--- src/rtl/serial_addsub.sv ---
// serial_addsub: multi-cycle add/subtract unit built around a DIGIT-bit
// ripple slice. Operands shift right one slice per cycle; the result shifts in
// from the MSB side, and the carry is held in a register between slices.
module serial_addsub #(
  parameter int unsigned WIDTH = 8,
  parameter int unsigned DIGIT = 1
) (
  input  logic             clk,
  input  logic             rst_n,
  input  logic             start,
  input  logic             sub,
  input  logic             cin,
  input  logic [WIDTH-1:0] a,
  input  logic [WIDTH-1:0] b,
  output logic             busy,
  output logic             done,
  output logic [WIDTH-1:0] sum,
  output logic             cout,
  output logic             overflow
);

  localparam int unsigned NumSlices = WIDTH / DIGIT;
  localparam int unsigned CntW      = (NumSlices > 1) ? $clog2(NumSlices) : 1;

  // Reject slice widths that do not tile the operand.
  if ((WIDTH % DIGIT) != 0 || WIDTH < 2 || DIGIT < 1) begin : g_bad_param
    $error("serial_addsub: WIDTH must be >= 2 and a multiple of DIGIT");
  end

  typedef enum logic [1:0] {StIdle, StRun, StDone} state_e;

  state_e state_q, state_d;

  logic [WIDTH-1:0] a_q, a_d;
  logic [WIDTH-1:0] b_q, b_d;
  logic [WIDTH-1:0] acc_q, acc_d;
  logic [WIDTH-1:0] sum_q, sum_d;
  logic [CntW-1:0]  cnt_q, cnt_d;
  logic             carry_q, carry_d;
  logic             cout_q, cout_d;
  logic             ovf_q, ovf_d;

  logic             accept;
  logic             last_slice;
  logic [DIGIT-1:0] slice_sum;
  logic             slice_cout;
  logic             msb_cin;
  logic [WIDTH-1:0] slice_ext;

  // Start is only honoured outside RUN, so DONE supports back-to-back issue.
  assign accept     = start && (state_q != StRun);
  assign last_slice = (cnt_q == CntW'(NumSlices - 1));

  // FSM state register.
  always_ff @(posedge clk) begin
    if (!rst_n) begin
      state_q <= StIdle;
    end else begin
      state_q <= state_d;
    end
  end

  // FSM next-state logic.
  always_comb begin
    state_d = state_q;
    unique case (state_q)
      StIdle:  if (accept) state_d = StRun;
      StRun:   if (last_slice) state_d = StDone;
      StDone:  state_d = accept ? StRun : StIdle;
      default: state_d = StIdle;
    endcase
  end

  // FSM outputs.
  always_comb begin
    busy = (state_q == StRun);
    done = (state_q == StDone);
  end

  // Ripple the low DIGIT bits of A, B and the held carry; the carry entering
  // the top bit of the slice is kept for overflow on the final slice.
  always_comb begin
    logic cv;
    cv        = carry_q;
    msb_cin   = 1'b0;
    slice_sum = '0;
    for (int unsigned i = 0; i < DIGIT; i++) begin
      msb_cin      = cv;
      slice_sum[i] = a_q[i] ^ b_q[i] ^ cv;
      cv           = (a_q[i] & b_q[i]) | (cv & (a_q[i] ^ b_q[i]));
    end
    slice_cout = cv;
  end

  // Datapath next-state: capture on accept, shift one slice per RUN cycle,
  // publish the result only on the last slice.
  always_comb begin
    a_d       = a_q;
    b_d       = b_q;
    acc_d     = acc_q;
    carry_d   = carry_q;
    cnt_d     = cnt_q;
    sum_d     = sum_q;
    cout_d    = cout_q;
    ovf_d     = ovf_q;
    slice_ext = '0;
    slice_ext[DIGIT-1:0] = slice_sum;
    if (state_q == StRun) begin
      a_d     = a_q >> DIGIT;
      b_d     = b_q >> DIGIT;
      acc_d   = (acc_q >> DIGIT) | (slice_ext << (WIDTH - DIGIT));
      carry_d = slice_cout;
      cnt_d   = cnt_q + CntW'(1);
      if (last_slice) begin
        sum_d  = (acc_q >> DIGIT) | (slice_ext << (WIDTH - DIGIT));
        cout_d = slice_cout;
        ovf_d  = msb_cin ^ slice_cout;
      end
    end else if (accept) begin
      a_d     = a;
      b_d     = b ^ {WIDTH{sub}};
      acc_d   = '0;
      carry_d = sub ? 1'b1 : cin;
      cnt_d   = '0;
    end
  end

  // Datapath registers; reset clears everything, including an in-flight op.
  always_ff @(posedge clk) begin
    if (!rst_n) begin
      a_q     <= '0;
      b_q     <= '0;
      acc_q   <= '0;
      carry_q <= 1'b0;
      cnt_q   <= '0;
      sum_q   <= '0;
      cout_q  <= 1'b0;
      ovf_q   <= 1'b0;
    end else begin
      a_q     <= a_d;
      b_q     <= b_d;
      acc_q   <= acc_d;
      carry_q <= carry_d;
      cnt_q   <= cnt_d;
      sum_q   <= sum_d;
      cout_q  <= cout_d;
      ovf_q   <= ovf_d;
    end
  end

  assign sum      = sum_q;
  assign cout     = cout_q;
  assign overflow = ovf_q;

endmodule
--- config.mk ---
export PLATFORM = ihp-sg13g2
export DESIGN_NAME = serial_addsub
export DESIGN_NICKNAME = d
export VERILOG_FILES = /design/src/rtl/serial_addsub.sv
export SDC_FILE = /design/constraint.sdc
export NUM_CORES = 1
export LEC_CHECK = 0
export ABC_AREA = 0
export BUFFER_PORTS_ARGS = -buffer_cell sg13g2_buf_2
export CAP_MARGIN = 20
export CELL_PAD_IN_SITES_DETAIL_PLACEMENT = 1
export CELL_PAD_IN_SITES_GLOBAL_PLACEMENT = 1
export CORE_MARGIN = 35
export CORE_UTILIZATION = 42
export CTS_BUF_LIST = sg13g2_buf_4 sg13g2_buf_8
export CTS_CLUSTER_DIAMETER = 30
export DETAILED_ROUTE_END_ITERATION = 6
export GPL_TIMING_DRIVEN = 0
export PLACE_DENSITY_LB_ADDON = 0.1
export SLEW_MARGIN = 20
export SYNTH_ARGS = -nofsm -noshare
export SYNTH_HDL_FRONTEND = slang
export SYNTH_SLANG_ARGS = --single-unit
--- constraint.sdc ---
create_clock -name clk -period 0.8 [get_ports clk]
set_input_delay 0.16 -clock clk [delete_from_list [all_inputs] [get_ports clk]]
set_output_delay 0.16 -clock clk [all_outputs]
set_load 0.005 [all_outputs]
[After elaboration in Yosys (flattened, before gate mapping)]
Cells that the tools add are included.
Word-level totals
  register bits after elaboration: 40
  input port bits: 21
  output and inout bits: 12
Cells by class
  $add $sub $neg: 1
  equal/unequal tests: 6
  multiplexer cells: 15
  bitwise logic cells: 9
  reduce and logical (&&, ||, !) cells: 6
Operators with widths (count)
  7-bit 2-to-1 mux: 4
  8-bit 2-to-1 mux: 2
  7-bit by 8-bit OR with 8-bit output: 1
  8-bit bitwise XOR: 1
  3-bit 2-to-1 mux: 2
  2-bit case mux with 3 select lines: 1
  1-bit 2-to-1 mux: 4
  2-bit 2-to-1 mux: 2
  2-bit by 1-bit inequality test with 1-bit output (second input constant): 2
  2-bit AND reduction: 2
  3-bit by 1-bit adder with 3-bit output (second input constant): 1
  3-bit equality test (second input constant): 1
  1-bit bitwise XOR: 3
  1-bit bitwise AND: 2
  2-bit by 1-bit equality test with 1-bit output (second input constant): 1
  2-bit equality test (second input constant): 1
  2-bit zero test: 1
  2-bit inequality test (second input constant): 1
  2-bit nonzero test: 1
  2-bit OR reduction: 1
  1-bit logical AND: 1
  1-bit inverter: 1
  1-bit OR: 1

[Logic depth before layout (Yosys ltp)]
Gate-level depths: netlist of run 1.
  word-level depth: 4
  gate-level depth with buffers: 6
  depth with buffers taken out: 5

[Worst setup path after synthesis of run 1]
No wires, ideal clock.
  path type: flip-flop to flip-flop
  start: register cnt_q[0]
  end: register ovf_q (netlist: overflow)
  setup time: 0.124 ns
  data arrival time: 0.646 ns
  setup slack: 0.030 ns
  stages on the path, launching flop included: 5
  path buffers: 0
  path through: dfrbpq_1 -> nand3_1 -> nor2_2 -> nand2_1 -> a21oi_1
Between the ends
  word-level cells in the longest chain between the ends: 2
RTL lines
  start: declaration: RTL line 38  | logic [CntW-1:0] cnt_q, cnt_d;
  start signal: assignment: RTL line 144  | cnt_q <= cnt_d;
  3-bit equality test: RTL line 52  | assign last_slice = (cnt_q == CntW'(NumSlices - 1));
  2-bit AND reduction (no line)
  end signal: assignment: RTL line 147  | ovf_q <= ovf_d;
  end: declaration: RTL line 41  | logic ovf_q, ovf_d;
No other way between the ends.
A chain may end at the register's enable or synchronous reset.

[Worst setup path after layout of run 1]
  start: register state_q[1]
  end: register acc_q[7]
Between the ends
  word-level cells in the longest chain between the ends: 3
RTL lines
  start: declaration: RTL line 32  | state_e state_q, state_d;
  start signal: assignment: RTL line 57  | state_q <= StIdle;
  start signal: assignment: RTL line 59  | state_q <= state_d;
  2-bit by 1-bit inequality test with 1-bit output: RTL line 51  | assign accept = start && (state_q != StRun);
  1-bit logical AND: RTL line 51
  2-bit nonzero test (no line)
  end signal: assignment: RTL line 133  | acc_q <= '0;
  end signal: assignment: RTL line 142  | acc_q <= acc_d;
  end: declaration: RTL line 36  | logic [WIDTH-1:0] acc_q, acc_d;
Several ways; a longest one is shown, not always the timed one.

==> impl_metrics.ini, run 1 <==
[power]
p_sw_mw = 0.7316
seqPwrFrac = 0.659
switching_share = 0.1733
power.density_nw_per_um2 = 831.6
combPwrFrac = 0.138
power.internal_mw = 3.490
ir_drop_mv = 5.915
leakagePower_nw = 185.8
clkPwrFrac = 0.203

[routing]
ant_nets = 0
dr_wl_metal3_um = 3530
vias = 1755
wl_um = 8280
wirelength_metal2_um = 4551
drc = 0
wl_metal4_um = 198
post_drt_via_cell_ratio = 5.351
drt_iter0_drc = 103
avgRoutedWirePerCell_um = 25.24
dr.pass1.iters = 4

[clocking]
htree_levels = 3
clkTransAtPathRegs_ns = 0.04
clk_path_buf_depth = 2
cts_hold_buf = 0
clock_latency_ns = 0.23
cts_tree = done
cts_inserted_buffers = 9
clock_sinks = 39
ctsRootBufferMaster = buf_4

[synth]
syn-instance-count = 212
syn_area_per_cell_um2 = 16.90
ys_seq_elements = 39
seq_area_frac_synth = 0.5332
ys.warnings.count = 1
syn_area_um2 = 3583
synth_cell_types = 23

[setup_path]
cp_max_fo = 8
crit_required_ns = 0.90
r2r_start = state_q[1]
worstPathArrival_ns = 1.09
cp-start-kind = register
critPathCaptureType = register
reg2reg_to = acc_q[7]
ff2ff_path_depth = 9
rrSetupSlack_ns = -0.19
critical_path_class = reg -> reg

[placed_design]
io_buffers = 29
gp_congestion = 0.4846
placedInstanceArea_um2 = 4253
dpl.hpwl_um = 6105
dp.cells = 297

[status]
status = finished with violations
violations = negative setup slack

[timing]
drv_fanout = 0
slew_headroom = 0.9042
report.final.slew_viol_count = 0
rsz0062_at_grt = true
timing.fmax_ghz = 1.010
fin_crit_ns = 0.9900
setup_tns_ns = -5.550
hold_viol_final = 0
clock_skew_ns = 0.007545
fin_crit_sh = 1.237
setup_viol = 39
fin_ws_ns = -0.1900
tightest_slew_ns = 0.2402
hold_ws_ns = 0.1169

[floorplanning]
die_h_um = 162.4
ios = 33
n_tap_cell = 0
die_w_um = 162.4
rows = 23
coreArea_um2 = 8012
die_area_um2 = 26360
start_util = 0.4472

[final_layout]
seqCellArea_um2 = 1918
final_cells = 328
final_util = 0.6336
diodes = 0
final_layout_size_suffix_gt1_frac = 0.2866
area_growth_pct = 41.67
layout.cells.most_common = buf_2
multi_input_area_um2 = 1544
num-fill-cells = 523
nets = 350
stdcell_area_um2 = 5077
final_cell_mix = buf_2, tiehi, dfrbpq_1, o21ai_1, nand2_1

[worst_hold_path]
min_path_type = in -> reg
hold_end = a_q[7]
hold_depth = 3
hp-start = a[7]

[global_route]
grt_max_degree = 9
grt_first_pass_wirelength_um = 12900
grt_overflow = 0
grt_pass1_vias = 1925
gr-usage-all-layers = 0.04386
antenna_found_initial = 0

[flow_run]
timing.max_cap.violations = 0
[flip-flops by register name, summed over array words and instances (netlist names)]
register  cells
a_q           8
acc_q         7
b_q           8
carry_q       1
cnt_q         3
cout          1
overflow      1
state_q       2
sum           8
[cells by family (layout without fill, tap and decap cells)]
family                    count (synthesis)  after routing  share of synthesized area
AOI/OAI and AO/OA                        52             52                     0.1321
xor gates and xnor gates                 11             11                    0.04456
buffers and inverters                    18             96                    0.05215
DFF                                      39             39                     0.5332
muxes                                     7              7                    0.03544
other                                     1             39                   0.002025
and+or+nand+nor                          84             84                     0.2005
[cell usage after synthesis]
cell	instances	area, um^2
dfrbpq_1	39	1911
nand2_1	31	225.0
o21ai_1	29	263.1
a21oi_1	22	199.6
nor2_1	21	152.4
buf_2	11	99.79
xnor2_1	11	159.7
nand3b_1	10	127.0
nand3_1	8	72.58
mux2_1	7	127.0
nor3_1	7	63.50
buf_8	2	47.17
inv_1	2	10.89
nand2b_1	2	18.14
nor2b_1	2	18.14
a22oi_1	1	10.85
buf_1	1	7.258
buf_4	1	14.52
inv_2	1	7.258
nand2b_2	1	14.52
nor2_2	1	10.89
nor3_2	1	16.33
tiehi	1	7.258
[power groups by stage]
| stage | Combinational (mW) | Sequential (mW) | Clock (mW) |
|---|---|---|---|
| 2_1_floorplan | 0.250 | 2.80 | 0 |
| 3_3_place_gp | 0.335 | 2.81 | 0 |
| 3_5_place_dp | 0.365 | 2.81 | 0 |
| 4_1_cts | 0.576 | 2.78 | 0.886 |
| 5_1_grt | 0.633 | 2.79 | 0.968 |
| 6_report | 0.583 | 2.78 | 0.856 |
[area by class of cell]
cell class	instances	area share
flip-flops and latches	39	0.3778
multi-input cells	154	0.3041
repair buffers	68	0.1766
tie cells	39	0.05575
plain buffers	15	0.05468
clock buffers	9	0.02573
inverters	3	0.004289
clock inverters	1	0.001072
[worst max-delay path by stage]
| stage | startpoint | to | slack (ns) | cells past startpoint |
|---|---|---|---|---|
| after floorplan | cnt_q[0] | overflow | 0.03 | 4 |
| after global placement | cnt_q[0] | overflow | -0.12 | 4 |
| after detailed placement | start | b_q[1] | -0.61 | 8 |
| after CTS | state_q[1] | acc_q[7] | -0.21 | 9 |
| after global routing | state_q[1] | overflow | -0.24 | 8 |
| final | state_q[1] | acc_q[7] | -0.19 | 9 |
[layer usage]
metal / track usage / vias up / share of wire
Metal1: - / 944 / -
Metal2: 0.1119 / 781 / 0.55
Metal3: 0.06805 / 30 / 0.43
Metal4: 0 / 0 / 0.024
Metal5: 0 / - / 0
[metrics by stage]
step / setup WS [ns] / total power, mW
after floorplan: 0.03037 / 3.046
after global placement: -0.1233 / 3.140
after detailed placement: -0.6108 / 3.173
after CTS: -0.2052 / 4.240
after global routing: -0.2430 / 4.386
final: -0.1900 / 4.222
[worst max-delay path: stages (launching register included)]
cell and delay [ns]:
dfrbpq_1 0.18, nand2b_2 0.10, buf_4 0.10, buf_8 0.07, buf_16 0.07, buf_8 0.07, buf_16 0.06, buf_16 0.07
nand3b_1 0.08, a21oi_1 0.07
[repair_timing]
item	4_1_cts	5_1_grt
setup buffers	15	7
pin swaps	19	7
gates cloned	0	0
endpoints found under the setup margin	40	41
resized for setup	58	13
Power figures use the tool's default switching activity.
==> run 2, diff against run 1 <==
CORE_UTILIZATION = 30   (was 42)
REMOVE_ABC_BUFFERS = 1   (was not set)
==> run 2 against run 1 <==
  * Sequential power hardly changed
  * Setup slack better by 0.020 ns
  * Flip-flop and latch count stayed put
  * Power is 1.8% lower
  * Critical endpoint is now cnt_q[0]
  * The flow still finishes with violations (negative setup slack)
  * Clock skew is 0.0028 ns lower
  * Largest cell class unchanged
  * Wire length is 2.9% lower
  * Maximum frequency is 2.1% higher
  * Non-clock buffer count is 7 lower
==> impl_metrics.ini, run 2 (synthesis results as in run 1) <==
[status]
status = finished with violations
violations = negative setup slack

[floorplanning]
n_tap_cell = 0
coreArea_um2 = 11530
die_h_um = 179.3
die_w_um = 179.3
ios = 33
rows = 28
die_area_um2 = 32140
start_util = 0.3107

[routing]
wl_um = 8037
post_drt_via_cell_ratio = 5.134
drt_iter0_drc = 48
avgRoutedWirePerCell_um = 25.04
dr.pass1.iters = 4
vias = 1648
ant_nets = 0
drc = 0

[timing]
hold_viol_final = 0
hold_ws_ns = 0.1363
fin_ws_ns = -0.1699
drv_fanout = 0
timing.fmax_ghz = 1.031
fin_crit_ns = 0.9699
fin_crit_sh = 1.212
setup_viol = 40
clock_skew_ns = 0.004704
rsz0062_at_grt = true
tightest_slew_ns = 0.2217
slew_headroom = 0.9116
report.final.slew_viol_count = 0

[final_layout]
final_util = 0.4199
num-fill-cells = 829
layout.cells.most_common = buf_2
diodes = 0
stdcell_area_um2 = 4843
final_layout_size_suffix_gt1_frac = 0.2835
final_cells = 321
final_cell_mix = buf_2, tiehi, dfrbpq_1, o21ai_1, nand2_1
nets = 343
area_growth_pct = 35.14

[placed_design]
dp.cells = 293
placedInstanceArea_um2 = 4169
dpl.hpwl_um = 5960
io_buffers = 32
gp_congestion = 0.4926

[setup_path]
cp-start-kind = register
path_common_cell = buf_8
worst_path_largest_cell_delay_ns = 0.18
cp_slowest_cell = dfrbpq_1
cp_num_buf_inv = 5
critPathCaptureType = register
crit_family = buffers and inverters
crit_path_cell_trace = nand2b_2, buf_8, buf_2, buf_8, buf_16, nor2_2, buf_1, a21oi_1, nor2_1
worstPathArrival_ns = 1.07
critical_path_class = reg -> reg
cp_max_fo = 6
crit_required_ns = 0.90

[global_route]
gr-usage-all-layers = 0.03515
grt_overflow = 0
antenna_found_initial = 0
grt_max_degree = 9
grt_pass1_vias = 1803
grt_first_pass_wirelength_um = 12340

[clocking]
clk_path_buf_depth = 2
clock_sinks = 39
clkTransAtPathRegs_ns = 0.04
ctsRootBufferMaster = buf_4
cts_tree = done
htree_levels = 3
clock_latency_ns = 0.22
cts_inserted_buffers = 9

[flow_run]
timing.max_cap.violations = 0

[power]
leakagePower_nw = 414.4
ir_drop_mv = 16.39
power.density_nw_per_um2 = 856.0
power_mw = 4.145

[worst_hold_path]
min_path_type = in -> reg
-- run 2: power by group --
group / internal [mW] / switching, mW / total [mW]
registers: 2.74 / 0.0379 / 2.78
clock network: 0.416 / 0.448 / 0.865
logic: 0.266 / 0.238 / 0.504
total: 3.42 / 0.724 / 4.15
-- run 2: final cells by class --
type                    instances  area [um^2]  share of cell area
flip-flops and latches         39         1916              0.3957
multi-input cells             154         1549              0.3200
clock inverters                 1        5.443            0.001124
clock buffers                   9        130.6             0.02698
repair buffers                 76        929.0              0.1918
tie cells                      39        283.0             0.05845
inverters                       3        29.03            0.005995
-- run 2: routing by layer --
| metal | GRT usage | routed length (um) | vias up | part of all wire |
|---|---|---|---|---|
| Metal2 | 0.08804 | 4552 | 697 | 0.57 |
| Metal3 | 0.05591 | 3404 | 15 | 0.42 |
| Metal1 | - | - | 936 | - |
| Metal4 | 0 | 81 | 0 | 0.010 |
| Metal5 | 0 | 0 | - | 0 |
-- run 2: final timing paths --
path         slack (ns)  startpoint       end  cells after the start
max reg2reg       -0.17  state_q[1]  cnt_q[0]                      9
max               -0.17  state_q[1]  cnt_q[0]                      9
min                0.14       rst_n    b_q[1]                      3
min reg2reg        0.30      b_q[1]    b_q[0]                      2
-- run 2: repair_timing --
item                                    in CTS  in global routing
pin swaps                                    3                 13
hold endpoints to repair                     0                  0
hold buffers                                 0                  0
endpoints found under the setup margin      40                 41
setup buffers                               19                  2
resized for setup                           48                 24
-- run 2: through the flow --
stage                     TNS (ns)  setup slack [ns]
after CTS                   -4.366           -0.1860
after global placement      -25.16           -0.7430
after global routing        -5.912           -0.2359
after floorplan             -8.164           -0.3050
final                       -3.101           -0.1699
after detailed placement    -17.55           -0.5797
-- run 2: tightest hold or removal path, delay by kind of cell --
kind | cells | cell delay (ns)
buffers and inverters | 1 | 0.07
AO/OA/AOI/OAI | 1 | 0.04
AND/OR/NAND/NOR | 1 | 0.05
==> run 3, diff against run 2 <==
CTS_BUF_LIST = not set   (was sg13g2_buf_4 sg13g2_buf_8)
SETUP_SLACK_MARGIN = 0.02   (was not set)
==> run 3 against run 2 <==
  * The flow still finishes with violations (negative setup slack)
  * Wire length increased by 3.9%
  * Flip-flop and latch count unchanged
  * Via count fell by 0.42%
  * Critical path type unchanged
==> impl_metrics.ini, run 3 (synthesis results as in run 1) <==
[global_route]
grt_pass1_vias = 1828
grt_overflow = 0
grt_first_pass_wirelength_um = 12480
gr-usage-all-layers = 0.03558
antenna_found_initial = 0
grt_max_degree = 9

[power]
leakagePower_nw = 406.8
power_mw = 4.231
ir_drop_mv = 15.97
power.density_nw_per_um2 = 830.2

[placed_design]
io_buffers = 32
placedInstanceArea_um2 = 4169
dpl.hpwl_um = 5960
gp_congestion = 0.4926
place_ws_ns = -0.5797

[final_layout]
num-fill-cells = 812
diodes = 0
nets = 345
final_layout_size_suffix_gt1_frac = 0.3251
layout.cells.most_common = buf_2
final_cell_mix = buf_2, tiehi, dfrbpq_1, o21ai_1, nand2_1
area_growth_pct = 42.23
stdcell_area_um2 = 5097

[timing]
hold_ws_ns = 0.1289
tightest_slew_ns = 0.2255
timing.fmax_ghz = 1.020
fin_crit_ns = 0.9808
report.final.slew_viol_count = 0
setup_viol = 41
clock_skew_ns = 0.003033
fin_crit_sh = 1.226
slew_headroom = 0.9101
rsz0062_at_grt = true
fin_ws_ns = -0.1808
setup_tns_ns = -3.831
drv_fanout = 0
hold_viol_final = 0

[routing]
wl_metal4_um = 21
ant_nets = 0
wl_um = 8353
drc = 0
avgRoutedWirePerCell_um = 25.86
drt_iter0_drc = 56
dr_wl_metal3_um = 3528
wirelength_metal2_um = 4803
post_drt_via_cell_ratio = 5.080
vias = 1641
dr.pass1.iters = 4

[worst_hold_path]
hp-start = rst_n
min_path_type = in -> reg
hold_depth = 3
hold_end = b_q[1]

[clocking]
cts_inserted_buffers = 9
clock_sinks = 39
htree_levels = 3
clkTransAtPathRegs_ns = 0.04
clk_path_buf_depth = 2
clock_latency_ns = 0.23
ctsRootBufferMaster = buf_4
cts_tree = done

[setup_path]
worstPathArrival_ns = 1.08
startpoint = state_q[1]
ff2ff_path_depth = 8
cp_max_fo = 6
crit_required_ns = 0.90
rrSetupSlack_ns = -0.18
critPathCaptureType = register
cp-start-kind = register
r2r_start = state_q[1]
reg2reg_to = cnt_q[1]
critical_path_class = reg -> reg

[floorplanning]
rows = 28
die_w_um = 179.3
n_tap_cell = 0
start_util = 0.3107
ios = 33
coreArea_um2 = 11530
die_h_um = 179.3
die_area_um2 = 32140

[status]
status = finished with violations
violations = negative setup slack

[flow_run]
timing.max_cap.violations = 0
run 3: per-stage QoR:
stage               cells  utilization
floorplan             235            -
global placement      267       0.3452
detailed placement    293       0.3615
CTS                   317       0.4064
global route          323       0.4419
finish                323       0.4419
run 3: area by class of cell:
class / count / area, um^2 / share of cell area
multi-input combinational: 154 / 1606 / 0.3151
inverter: 3 / 29.03 / 0.005696
clock inverter: 1 / 5.443 / 0.001068
clock buffer: 9 / 130.6 / 0.02563
sequential: 39 / 1916 / 0.3759
tie: 39 / 283.0 / 0.05554
timing repair buffer: 78 / 1127 / 0.2211
run 3: report_power, final:
part           internal, mW  switching [mW]
logic                 0.324           0.261
clock network         0.416           0.453
registers              2.74          0.0379
total                  3.48           0.752
run 3: critical path, cell delays in order (launching register included):
cell and delay (ns):
dfrbpq_1 0.18, nand2b_2 0.14, buf_8 0.10, buf_8 0.07, buf_16 0.07, buf_16 0.07
nor2_2 0.06, o21ai_1 0.07, a21oi_1 0.09
run 3: worst max-delay path by stage:
stage	to	slack [ns]	cells past startpoint
CTS	busy	-0.18	5
global route	cnt_q[1]	-0.26	8
finish	cnt_q[1]	-0.18	8
detailed placement	cnt_q[1]	-0.58	9
floorplan	cnt_q[1]	-0.30	5
global placement	cnt_q[1]	-0.74	5
run 3: per-layer routing:
| metal | part of all wire | vias to the layer above | track usage |
|---|---|---|---|
| Metal5 | 0 | - | 0 |
| Metal4 | 0.0025 | 0 | 0 |
| Metal3 | 0.42 | 6 | 0.05526 |
| Metal2 | 0.58 | 705 | 0.09082 |
| Metal1 | - | 930 | - |
run 3: repair_timing:
| item | 4_1_cts | 5_1_grt |
|---|---|---|
| pin swaps | 4 | 12 |
| gates resized for setup | 43 | 53 |
| endpoints found under the setup margin | 40 | 41 |
| setup buffers | 17 | 8 |
| hold buffers | 0 | 0 |
